## src/rtl/mcu_bus_pkg.sv

```systemverilog
// Shared types and helpers for the MCU parallel-bus slave.
package mcu_bus_pkg;

  typedef enum logic [2:0] {
    IDLE      = 3'd0,
    WR_HOLD   = 3'd1,
    WR_COMMIT = 3'd2,
    RD_SEL    = 3'd3,
    RD_WAIT   = 3'd4,
    RD_DRIVE  = 3'd5,
    RECOVER   = 3'd6
  } bus_state_t;

  localparam int DEFAULT_SYNC = 2;

  // An address selects a module only if it indexes one of the n modules,
  // i.e. every bit above the module index is zero (and the index is < n).
  function automatic logic idx_valid(input logic [31:0] addr, input logic [31:0] n);
    return (addr < n);
  endfunction

endpackage

```

## src/rtl/mcu_bus_if.sv

```systemverilog
// MCU-side pins of the FSMC-style async parallel bus.
interface mcu_bus_if #(
  parameter int AW    = 8,
  parameter int WIDTH = 16
);
  logic             mcu_ne;
  logic             mcu_noe;
  logic             mcu_nwe;
  logic [AW-1:0]    mcu_addr;
  logic [WIDTH-1:0] mcu_data_in;
  logic [WIDTH-1:0] mcu_data_out;
  logic             mcu_data_oe;

  modport master (
    output mcu_ne, mcu_noe, mcu_nwe, mcu_addr, mcu_data_in,
    input  mcu_data_out, mcu_data_oe
  );

  modport slave (
    input  mcu_ne, mcu_noe, mcu_nwe, mcu_addr, mcu_data_in,
    output mcu_data_out, mcu_data_oe
  );
endinterface

```

## src/rtl/sync_ff.sv

```systemverilog
// Single-bit multi-flop synchroniser; resets to 1 so idle active-low strobes
// never look asserted coming out of reset.
module sync_ff #(
  parameter int SYNC = 2
) (
  input  logic clk,
  input  logic rst_n,
  input  logic d,
  output logic q
);

  logic [SYNC-1:0] sync_q;
  logic [SYNC-1:0] sync_d;

  // Shift the asynchronous input one stage deeper each clock.
  always_comb begin
    sync_d = {sync_q[SYNC-2:0], d};
  end

  // Synchroniser chain register.
  always_ff @(posedge clk or negedge rst_n) begin
    if (!rst_n) begin
      sync_q <= {SYNC{1'b1}};
    end else begin
      sync_q <= sync_d;
    end
  end

  assign q = sync_q[SYNC-1];

endmodule

```

## src/rtl/mcu_bus_slave.sv

```systemverilog
// MCU async parallel-bus slave: synchronises the strobes, decodes the address
// into one-hot write/read strobes and returns the muxed read data to the pads.
// All outputs are registered; each transition computes the outputs that must
// be visible while the FSM sits in the state being entered.
module mcu_bus_slave
  import mcu_bus_pkg::*;
#(
  parameter int N     = 4,
  parameter int WIDTH = 16,
  parameter int AW    = 8,
  parameter int SYNC  = DEFAULT_SYNC
) (
  input  logic                 clk,
  input  logic                 reset,
  mcu_bus_if.slave             mcu,
  output logic [$clog2(N)-1:0] cs_addr,
  input  logic [WIDTH-1:0]     rd_data,
  output logic [WIDTH-1:0]     wr_data,
  output logic [N-1:0]         wr_en,
  output logic [N-1:0]         rd_en,
  output logic                 bus_err
);

  localparam int IW = $clog2(N);
  localparam logic [N-1:0] ONE_HOT_BASE = {{(N-1){1'b0}}, 1'b1};

  logic ne_s, noe_s, nwe_s;

  sync_ff #(.SYNC(SYNC)) u_sync_ne  (.clk(clk), .rst_n(reset), .d(mcu.mcu_ne),  .q(ne_s));
  sync_ff #(.SYNC(SYNC)) u_sync_noe (.clk(clk), .rst_n(reset), .d(mcu.mcu_noe), .q(noe_s));
  sync_ff #(.SYNC(SYNC)) u_sync_nwe (.clk(clk), .rst_n(reset), .d(mcu.mcu_nwe), .q(nwe_s));

  bus_state_t       state_q, state_d;
  logic [AW-1:0]    addr_q, addr_d;
  logic [WIDTH-1:0] data_q, data_d;
  logic [IW-1:0]    cs_addr_q, cs_addr_d;
  logic [WIDTH-1:0] wr_data_q, wr_data_d;
  logic [N-1:0]     wr_en_q, wr_en_d;
  logic [N-1:0]     rd_en_q, rd_en_d;
  logic             bus_err_q, bus_err_d;
  logic [WIDTH-1:0] data_out_q, data_out_d;
  logic             oe_q, oe_d;
  logic             rd_err_q, rd_err_d;

  // Address is held stable by the MCU, so it may be decoded straight from the pins.
  logic          pin_valid;
  logic [IW-1:0] pin_idx;
  assign pin_valid = idx_valid(32'(mcu.mcu_addr), 32'(N));
  assign pin_idx   = mcu.mcu_addr[IW-1:0];

  // Next-state and registered-output logic of the bus FSM.
  always_comb begin
    state_d    = state_q;
    addr_d     = addr_q;
    data_d     = data_q;
    cs_addr_d  = cs_addr_q;
    wr_data_d  = wr_data_q;
    wr_en_d    = {N{1'b0}};
    rd_en_d    = {N{1'b0}};
    bus_err_d  = 1'b0;
    data_out_d = data_out_q;
    oe_d       = oe_q;
    rd_err_d   = rd_err_q;
    case (state_q)
      IDLE: begin
        if (!ne_s && !noe_s && !nwe_s) begin
          bus_err_d = 1'b1;
          state_d   = RECOVER;
        end else if (!ne_s && !nwe_s) begin
          addr_d  = mcu.mcu_addr;
          data_d  = mcu.mcu_data_in;
          state_d = WR_HOLD;
        end else if (!ne_s && !noe_s) begin
          addr_d  = mcu.mcu_addr;
          oe_d    = 1'b1;
          state_d = RD_SEL;
          if (pin_valid) begin
            cs_addr_d = pin_idx;
            rd_en_d   = ONE_HOT_BASE << pin_idx;
            rd_err_d  = 1'b0;
          end else begin
            // Unmapped read: keep cs_addr, no pop, return zeros.
            bus_err_d = 1'b1;
            rd_err_d  = 1'b1;
          end
        end else begin
          state_d = IDLE;
        end
      end
      WR_HOLD: begin
        if (ne_s && !nwe_s) begin
          // Chip select dropped before the write strobe: discard the write.
          state_d = IDLE;
        end else if (nwe_s) begin
          state_d = WR_COMMIT;
          if (idx_valid(32'(addr_q), 32'(N))) begin
            wr_en_d   = ONE_HOT_BASE << addr_q[IW-1:0];
            wr_data_d = data_q;
          end else begin
            bus_err_d = 1'b1;
          end
        end else begin
          data_d = mcu.mcu_data_in;
        end
      end
      WR_COMMIT: begin
        state_d = IDLE;
      end
      RD_SEL: begin
        state_d = RD_WAIT;
      end
      RD_WAIT: begin
        // The mux register now holds the selected module's data.
        state_d    = RD_DRIVE;
        data_out_d = rd_err_q ? {WIDTH{1'b0}} : rd_data;
      end
      RD_DRIVE: begin
        if (noe_s || ne_s) begin
          oe_d    = 1'b0;
          state_d = IDLE;
        end else begin
          data_out_d = rd_err_q ? {WIDTH{1'b0}} : rd_data;
        end
      end
      RECOVER: begin
        if (noe_s && nwe_s) begin
          state_d = IDLE;
        end else begin
          state_d = RECOVER;
        end
      end
      default: begin
        oe_d    = 1'b0;
        state_d = IDLE;
      end
    endcase
  end

  // FSM state, latches and output registers; reset drops the pad drive at once.
  always_ff @(posedge clk or negedge reset) begin
    if (!reset) begin
      state_q    <= IDLE;
      addr_q     <= {AW{1'b0}};
      data_q     <= {WIDTH{1'b0}};
      cs_addr_q  <= {IW{1'b0}};
      wr_data_q  <= {WIDTH{1'b0}};
      wr_en_q    <= {N{1'b0}};
      rd_en_q    <= {N{1'b0}};
      bus_err_q  <= 1'b0;
      data_out_q <= {WIDTH{1'b0}};
      oe_q       <= 1'b0;
      rd_err_q   <= 1'b0;
    end else begin
      state_q    <= state_d;
      addr_q     <= addr_d;
      data_q     <= data_d;
      cs_addr_q  <= cs_addr_d;
      wr_data_q  <= wr_data_d;
      wr_en_q    <= wr_en_d;
      rd_en_q    <= rd_en_d;
      bus_err_q  <= bus_err_d;
      data_out_q <= data_out_d;
      oe_q       <= oe_d;
      rd_err_q   <= rd_err_d;
    end
  end

  assign cs_addr          = cs_addr_q;
  assign wr_data          = wr_data_q;
  assign wr_en            = wr_en_q;
  assign rd_en            = rd_en_q;
  assign bus_err          = bus_err_q;
  assign mcu.mcu_data_out = data_out_q;
  assign mcu.mcu_data_oe  = oe_q;

endmodule

```

## src/flat_wrapper.sv

```systemverilog
// flat-port wrapper written by rule: the top's interface ports become plain ports
module mcu_bus_slave_flat import mcu_bus_pkg::*;
#(
  parameter int N     = 4,
  parameter int WIDTH = 16,
  parameter int AW    = 8,
  parameter int SYNC  = DEFAULT_SYNC
)
  (clk, reset, cs_addr, rd_data, wr_data, wr_en, rd_en, bus_err, mcu_mcu_ne, mcu_mcu_noe, mcu_mcu_nwe, mcu_mcu_addr, mcu_mcu_data_in, mcu_mcu_data_out, mcu_mcu_data_oe);
  mcu_bus_if #(.AW(AW), .WIDTH(WIDTH)) mcu_i ();
  input  logic clk;
  input  logic reset;
  output logic [$clog2(N)-1:0] cs_addr;
  input  logic [WIDTH-1:0] rd_data;
  output logic [WIDTH-1:0] wr_data;
  output logic [N-1:0] wr_en;
  output logic [N-1:0] rd_en;
  output logic bus_err;
  input wire logic [$bits(mcu_i.mcu_ne)-1:0] mcu_mcu_ne;
  input wire logic [$bits(mcu_i.mcu_noe)-1:0] mcu_mcu_noe;
  input wire logic [$bits(mcu_i.mcu_nwe)-1:0] mcu_mcu_nwe;
  input wire logic [$bits(mcu_i.mcu_addr)-1:0] mcu_mcu_addr;
  input wire logic [$bits(mcu_i.mcu_data_in)-1:0] mcu_mcu_data_in;
  output wire logic [$bits(mcu_i.mcu_data_out)-1:0] mcu_mcu_data_out;
  output wire logic [$bits(mcu_i.mcu_data_oe)-1:0] mcu_mcu_data_oe;
  assign mcu_i.mcu_ne = mcu_mcu_ne;
  assign mcu_i.mcu_noe = mcu_mcu_noe;
  assign mcu_i.mcu_nwe = mcu_mcu_nwe;
  assign mcu_i.mcu_addr = mcu_mcu_addr;
  assign mcu_i.mcu_data_in = mcu_mcu_data_in;
  assign mcu_mcu_data_out = mcu_i.mcu_data_out;
  assign mcu_mcu_data_oe = mcu_i.mcu_data_oe;
  mcu_bus_slave #(.N(N), .WIDTH(WIDTH), .AW(AW), .SYNC(SYNC)) u_core (.clk(clk), .reset(reset), .mcu(mcu_i), .cs_addr(cs_addr), .rd_data(rd_data), .wr_data(wr_data), .wr_en(wr_en), .rd_en(rd_en), .bus_err(bus_err));
endmodule
```

## config.mk

```make
export PLATFORM = asap7
export DESIGN_NAME = mcu_bus_slave_flat
export DESIGN_NICKNAME = d
export VERILOG_FILES = /design/src/rtl/mcu_bus_pkg.sv /design/src/rtl/mcu_bus_if.sv /design/src/rtl/sync_ff.sv /design/src/rtl/mcu_bus_slave.sv /design/src/flat_wrapper.sv
export SDC_FILE = /design/constraint.sdc
export NUM_CORES = 1
export LEC_CHECK = 0
export BUFFER_PORTS_ARGS = -buffer_cell BUFx4_ASAP7_75t_R
export CORE_ASPECT_RATIO = 0.75
export CORE_MARGIN = 2.5
export CORE_UTILIZATION = 40
export CORNER = BC
export DETAILED_ROUTE_END_ITERATION = 12
export GPL_TIMING_DRIVEN = 0
export PLACE_DENSITY = 0.7
export SYNTH_ARGS = -nofsm -noshare
export SYNTH_HDL_FRONTEND = slang
export SYNTH_SLANG_ARGS = --single-unit
```

## constraint.sdc

```tcl
# times in ps, capacitances in fF
create_clock -name clk -period 190 [get_ports clk]
set_input_delay 9.5 -clock clk [delete_from_list [all_inputs] [get_ports clk]]
set_output_delay 9.5 -clock clk [all_outputs]
set_load 2 [all_outputs]
```

==> out/results.txt, run 1 <==
Post-Route WL - 1120 µm
# rows - 35
Number of remaining DRC errors - 0
Die area - 262 µm²
Post-CTS Resized - 0
Initial Util - 0.411
Area grow syn2layout - 46.9%
Commonest non-fill, non-tap cell in the layout - BUFx4
Synth Flop Type - DFFASRHQNx1
H-Tree Depth - 3
Post-Place Cells - 549
Diodes inserted - 0
Placeable Area - 121 µm²
1st-iter DRT viols - 87
RSZ-0062 raised after global routing - false
Status - finished, violations left
Port bufs - 88
Actual slew at the worst max-slew pin - 172 ps
Maximum vdd drop - 6750 µV
DIE HEIGHT - 14.7 µm
Clock buffers created by TritonCTS - 9
Arr. time, crit path - 218 ps
Synth cell types - 28
Setup Crit Path Kind - reg -> reg
Main combinational cell family by area after synthesis - simple AND/OR/NAND/NOR gates
Antenna Nets Post-Route - 0
CP Data Required Time - 223 ps
CTS Sinks - 78
Via/cell ratio - 5.61
Layout cell share with drive strength beyond 1 - 0.457
DRT Pass-1 Iters - 4
CTS Hold Bufs - 93
CTS tree - built
Routed len/inst - 1.70 µm
Vias in the first global route - 3,493
Seq/Total Area, Yosys - 0.595
Commonest cells after routing, fill and taps aside - BUFx4 (97), BUFx2 (96), DFFASRHQNx1 (78), TIEHIx1 (78), INVx1 (56)
Final clock skew - 2.68 ps
Worst-path clk slew - 18 ps
First-pass GRT wire length - 1770 µm
Largest net degree at the start of global routing - 79
Mapped Area - 49.7 µm²
Post-CTS setup buffer count - 0
Simple-gate share of the synthesized area - 0.164
Fin crit share - 0.972
Root buf cell - BUFx4
Final Power - 2.29 mW
Ys async rst share - 1.00
Hold crit path type - in -> async
Final setup viols - 0
I/O Pins - 89
Fin. max-slew vios - 0
Endpoint class of the critical path - flip-flop
Post-synthesis adder-cell area fraction - 0
Post-synthesis cell count - 314
Final hold violations - 3
Pwr dens - 31,400 nW/µm²
Yosys reg bits - 78
Worst hold slack - -1.03 ps
Worst skew pair latency - 47 ps
Top fanout value on the critical path - 10
Placed wire-length estimate - 804 µm
Avg Cell Area, Syn - 0.158 µm²
Xor/xnor cell area share of the yosys netlist - 0.00323
Non-Filler Instances - 659
Violated checks - negative hold slack
Global-route usage over all layers - 0.0529
Min Clock Period, post-route - 185 ps
Worst slew margin - 0.463
Setup_tns - 0 ps
Worst-case clock buffer depth - 2
Vias post-DR - 3,697
# Max-Cap Violations - 0
Leakage Power - 37.1 nW
Startpoint types - flip-flop
GP Congestion - 0.520
Grt ovf - 0
Highest Clock Rate - 5410 MHz
Nets - 629
Compound-Gate Fraction of Synth Area - 0.142
Yosys Warn Count - 1
Die X - 17.9 µm
==> report_power, final <==
part	total [mW]	leakage (nW)	internal (mW)	switching (mW)
sequential	0.881	8.52	0.762	0.119
combinational	0.937	26.9	0.531	0.406
clock	0.472	1.72	0.253	0.219
total	2.29	37.1	1.55	0.744
==> stage by stage <==
step | area, µm² | worst slack [ps] | utilization
after CTS | 72.9 | 6.96 | 0.603
after detailed placement | 64.1 | 10.4 | 0.530
after global routing | 73.0 | 1.76 | 0.604
after floorplan | 53.1 | 23.9 | -
after global placement | 64.1 | 12.5 | 0.530
final | 73.0 | 5.29 | 0.604
==> final timing paths <==
| check | from | cells past startpoint | end | slack [ps] |
|---|---|---|---|---|
| max in group asynchronous | reset | 2 | u_core.u_sync_nwe.sync_q[1] | 142 |
| setup reg to reg | u_core.state_q[0] | 6 | u_core.rd_en[0] | 5 |
| hold / removal | reset | 2 | u_core.addr_q[6] | -1 |
| setup / recovery | u_core.state_q[0] | 6 | u_core.rd_en[0] | 5 |
| min in group clk | mcu_mcu_data_in[15] | 4 | u_core.data_q[15] | 3 |
| hold reg to reg | u_core.u_sync_noe.sync_q[0] | 1 | u_core.u_sync_noe.sync_q[1] | 31 |
==> flip-flops by register name, indices dropped and copies added (netlist names) <==
register and cells:
u_core.rd_en 4, u_core.rd_err_q 1, u_core.state_q 3, u_core.mcu.mcu_data_out 16, u_core.u_sync_noe.sync_q 2, u_core.cs_addr 2, u_core.bus_err 1, u_core.wr_data 16
u_core.addr_q 8, u_core.mcu.mcu_data_oe 1, u_core.data_q 16, u_core.u_sync_ne.sync_q 2, u_core.wr_en 4, u_core.u_sync_nwe.sync_q 2
==> routing by layer <==
metal	share of wire	global-route usage	wire length, µm
M3	0.48	0.105	537
M6	0	0	0
M7	0	0	0
M5	0.062	0.0226	69
M4	0.085	0.0224	95
M2	0.37	0.109	416
==> critical path, stage by stage, from the launching register on <==
cell	delay, ps
DFFASRHQNx1	51
BUFx6f	19
AND4x1	30
NAND2x1	16
OR3x1	30
NOR2x1	9
BUFx2	13
==> cell type report <==
type / instances / area [µm²]
buffer: 17 / 2.22
clock buffer: 13 / 1.79
clock inverter: 3 / 0.262
fill: 648 / 47.9
inverter: 57 / 2.51
multi-input combinational: 161 / 15.4
sequential: 78 / 29.6
tap: 70 / 2.04
tie: 78 / 3.41
timing repair buffer: 182 / 15.8
==> synthesized netlist by cell type, types with 4 or more instances <==
master,count,area share
NOR2x1,28,0.049
OR3x1,4,0.0070
NAND2x1,19,0.033
AND3x1,25,0.044
DFFASRHQNx1,78,0.59
AO21x1,20,0.035
BUFx3,4,0.0070
BUFx6f,10,0.029
OA21x2,19,0.039
OA211x2,4,0.0094
INVx1,56,0.049
AO21x2,20,0.041
==> kinds of logic after synthesis <==
| logic type | count (synthesis) |
|---|---|
| simple gates | 90 |
| other cells | 1 |
| xor+xnor | 1 |
| compound gates | 70 |
| buf+inv | 74 |
| flops | 78 |
(Power assumes the default switching activity.)
==> run 2: changes to the inputs <==
--- a/config.mk
+++ b/config.mk
@@ -6,7 +6,6 @@
 export NUM_CORES = 1
 export LEC_CHECK = 0
 export BUFFER_PORTS_ARGS = -buffer_cell BUFx4_ASAP7_75t_R
-export CORE_ASPECT_RATIO = 0.75
 export CORE_MARGIN = 2.5
 export CORE_UTILIZATION = 40
 export CORNER = BC
==> run 2 against run 1 <==
Routed wire length decreased by 2.2%. Largest cell class unchanged. Flip-flop and latch count is the same. Non-clock buffer count decreased by 2. Sequential share of layout area is 0.081 points lower. Total power hardly changed. Fmax is 0.96% higher. The flow still finishes with violations (negative hold slack).
==> out/results.txt, run 2 (same netlist as run 1, synthesis figures left out) <==
Status - finished, violations left
Violated checks - negative hold slack
Diodes inserted - 0 (unchanged)
Endpoint class of the critical path - flip-flop
1st-iter DRT viols - 87 (unchanged)
Worst-path clk slew - 19 ps (about the same)
Die area - 261 µm² (-0.45%)
Hold crit path type - in -> async
RR Endpoint - u_core.rd_en[0]
Grt ovf - 0 (unchanged)
Worst hold slack - -6.73 ps (-5.70 ps)
Placeable Area - 120 µm² (-1.1%)
Min Clock Period, post-route - 183 ps (-1.75 ps)
Top fanout value on the critical path - 10 (unchanged)
# rows - 40 (+14%)
Largest net degree at the start of global routing - 79 (unchanged)
Slowest stage cell on the critical path - DFFASRHQNx1
Startpoint types - flip-flop
Maximum vdd drop - 18,300 µV (+170%)
Final hold violations - 3 (unchanged)
Post-Place Cells - 559 (+1.8%)
Initial Util - 0.416 (+0.00476)
Setup Crit Path Kind - reg -> reg
Final clock skew - 2.83 ps (+0.151 ps)
Setup_tns - 0 ps (unchanged)
Global-route usage over all layers - 0.0512 (-0.00172)
Area grow syn2layout - 47.2%
Via/cell ratio - 5.49 (-2.1%)
RR Startpoint - u_core.state_q[0]
Vias in the first global route - 3,499 (+0.17%)
Worst-case clock buffer depth - 2 (unchanged)
Placed wire-length estimate - 797 µm (-0.77%)
CP endpoint - u_core.rd_en[0]
Nets - 627 (-0.32%)
I/O Pins - 89 (unchanged)
Number of remaining DRC errors - 0 (unchanged)
Reg2reg setup slack - 7 ps (+2 ps)
Layout cell share with drive strength beyond 1 - 0.455 (-0.00185)
Die X - 16.1 µm (-9.7%)
Final setup viols - 0 (unchanged)
Routed len/inst - 1.64 µm (-3.4%)
Pwr dens - 31,300 nW/µm² (-0.24%)
Worst R2R Path Depth - 6 (unchanged)
Antenna Nets Post-Route - 0 (unchanged)
Commonest non-fill, non-tap cell in the layout - BUFx4
Actual slew at the worst max-slew pin - 202 ps (+30.1 ps)
H-Tree Depth - 3 (unchanged)
Worst skew pair latency - 46 ps (about the same)
Root buf cell - BUFx4
Fin crit share - 0.963 (-0.00920)
Commonest cells after routing, fill and taps aside - BUFx4 (97), BUFx2 (94), DFFASRHQNx1 (78), TIEHIx1 (78), INVx1 (56)
Non-Filler Instances - 667 (+1.2%)
GP Congestion - 0.518 (-0.35%)
Leakage Power - 37.0 nW (-0.23%)
CP Data Required Time - 223 ps (about the same)
CTS tree - built
# Max-Cap Violations - 0 (unchanged)
CP cell instances - BUFx6f, AND4x1, NAND2x1, OR3x1, NOR2x1, BUFx2
CTS Sinks - 78 (unchanged)
Arr. time, crit path - 216 ps (-2 ps)
DIE HEIGHT - 16.1 µm (+10%)
Highest Clock Rate - 5470 MHz (+0.96%)
Critical path startpoint - u_core.state_q[0]
Clock buffers created by TritonCTS - 9 (unchanged)
Post-CTS Resized - 0 (unchanged)
Port bufs - 88 (unchanged)
First-pass GRT wire length - 1740 µm (-1.7%)
CP peak stage delay - 51 ps (about the same)
RSZ-0062 raised after global routing - false
Vias post-DR - 3,664 (-0.89%)
Worst slew margin - 0.369 (-0.0942)
Fin. max-slew vios - 0 (unchanged)
DRT Pass-1 Iters - 4 (unchanged)
Post-Route WL - 1090 µm (-2.2%)
==> run 2: changes by cell type in the layout (fill, tap and decap cells not counted) <==
| cell | change |
|---|---|
| BUFx2 | -2 |
==> run 2: area by class of cell <==
type / count / area (µm²)
Timing Repair Buffer: 180 / 15.7
Inverter: 57 / 2.51
Tie cell: 78 / 3.41
Clock buffer: 13 / 1.79
Buffer: 17 / 2.22
Tap cell: 80 / 2.33
Sequential cell: 78 / 29.6
Multi-Input combinational cell: 161 / 15.4
Fill cell: 641 / 46.4
Clock inverter: 3 / 0.262
==> run 2: routing by layer <==
metal | part of all wire | up-vias | track usage | wire (µm)
M1 | - | 1453 | - | -
M2 | 0.38 | 1957 | 0.108 | 414
M3 | 0.47 | 192 | 0.0989 | 515
M4 | 0.080 | 62 | 0.0171 | 88
M5 | 0.069 | 0 | 0.0265 | 75
M6 | 0 | 0 | 0 | 0
M7 | 0 | - | 0 | 0
==> run 2: report_power, final <==
part | internal [mW] | total [mW] | switching, mW
clock | 0.253 | 0.471 | 0.219
combinational | 0.531 | 0.936 | 0.405
sequential | 0.762 | 0.882 | 0.120
==> run 2: what timing repair did <==
action                                 4_1_cts  5_1_grt
setup buffers                                0        0
hold buffers                                84        8
endpoints found under the hold margin      120       13
==> run 2: worst min-delay path by stage <==
stage	from	endpoint	slack (ps)	cells after the start
after floorplan	reset	u_core.u_sync_ne.sync_q[0]	-16	0
after global routing	rd_data[15]	u_core.mcu.mcu_data_out[15]	-0.05	4
after CTS	rd_data[8]	u_core.mcu.mcu_data_out[8]	0.08	4
after detailed placement	mcu_mcu_nwe	u_core.u_sync_nwe.sync_q[0]	16	1
final	reset	u_core.wr_data[11]	-7	3
after global placement	mcu_mcu_nwe	u_core.u_sync_nwe.sync_q[0]	16	1
==> run 2: per-stage QoR <==
stage,hold WS (ps),power [mW],cell area [µm²],setup WS (ps),util
2_1_floorplan,-16.3,1.54,53.1,23.9,-
3_3_place_gp,15.8,1.79,64.4,12.4,0.539
3_5_place_dp,15.8,1.80,64.4,11.7,0.539
4_1_cts,0.0799,2.30,72.6,7.09,0.607
5_1_grt,-0.0547,2.37,73.2,1.71,0.612
6_report,-6.73,2.29,73.2,7.03,0.612
==> run 2: critical path, delay by kind of cell, from the launching register on <==
kind / cells / cell delay, ps
AND/OR/NAND/NOR: 4 / 84
buffers and inverters: 2 / 33
flip-flops: 1 / 51
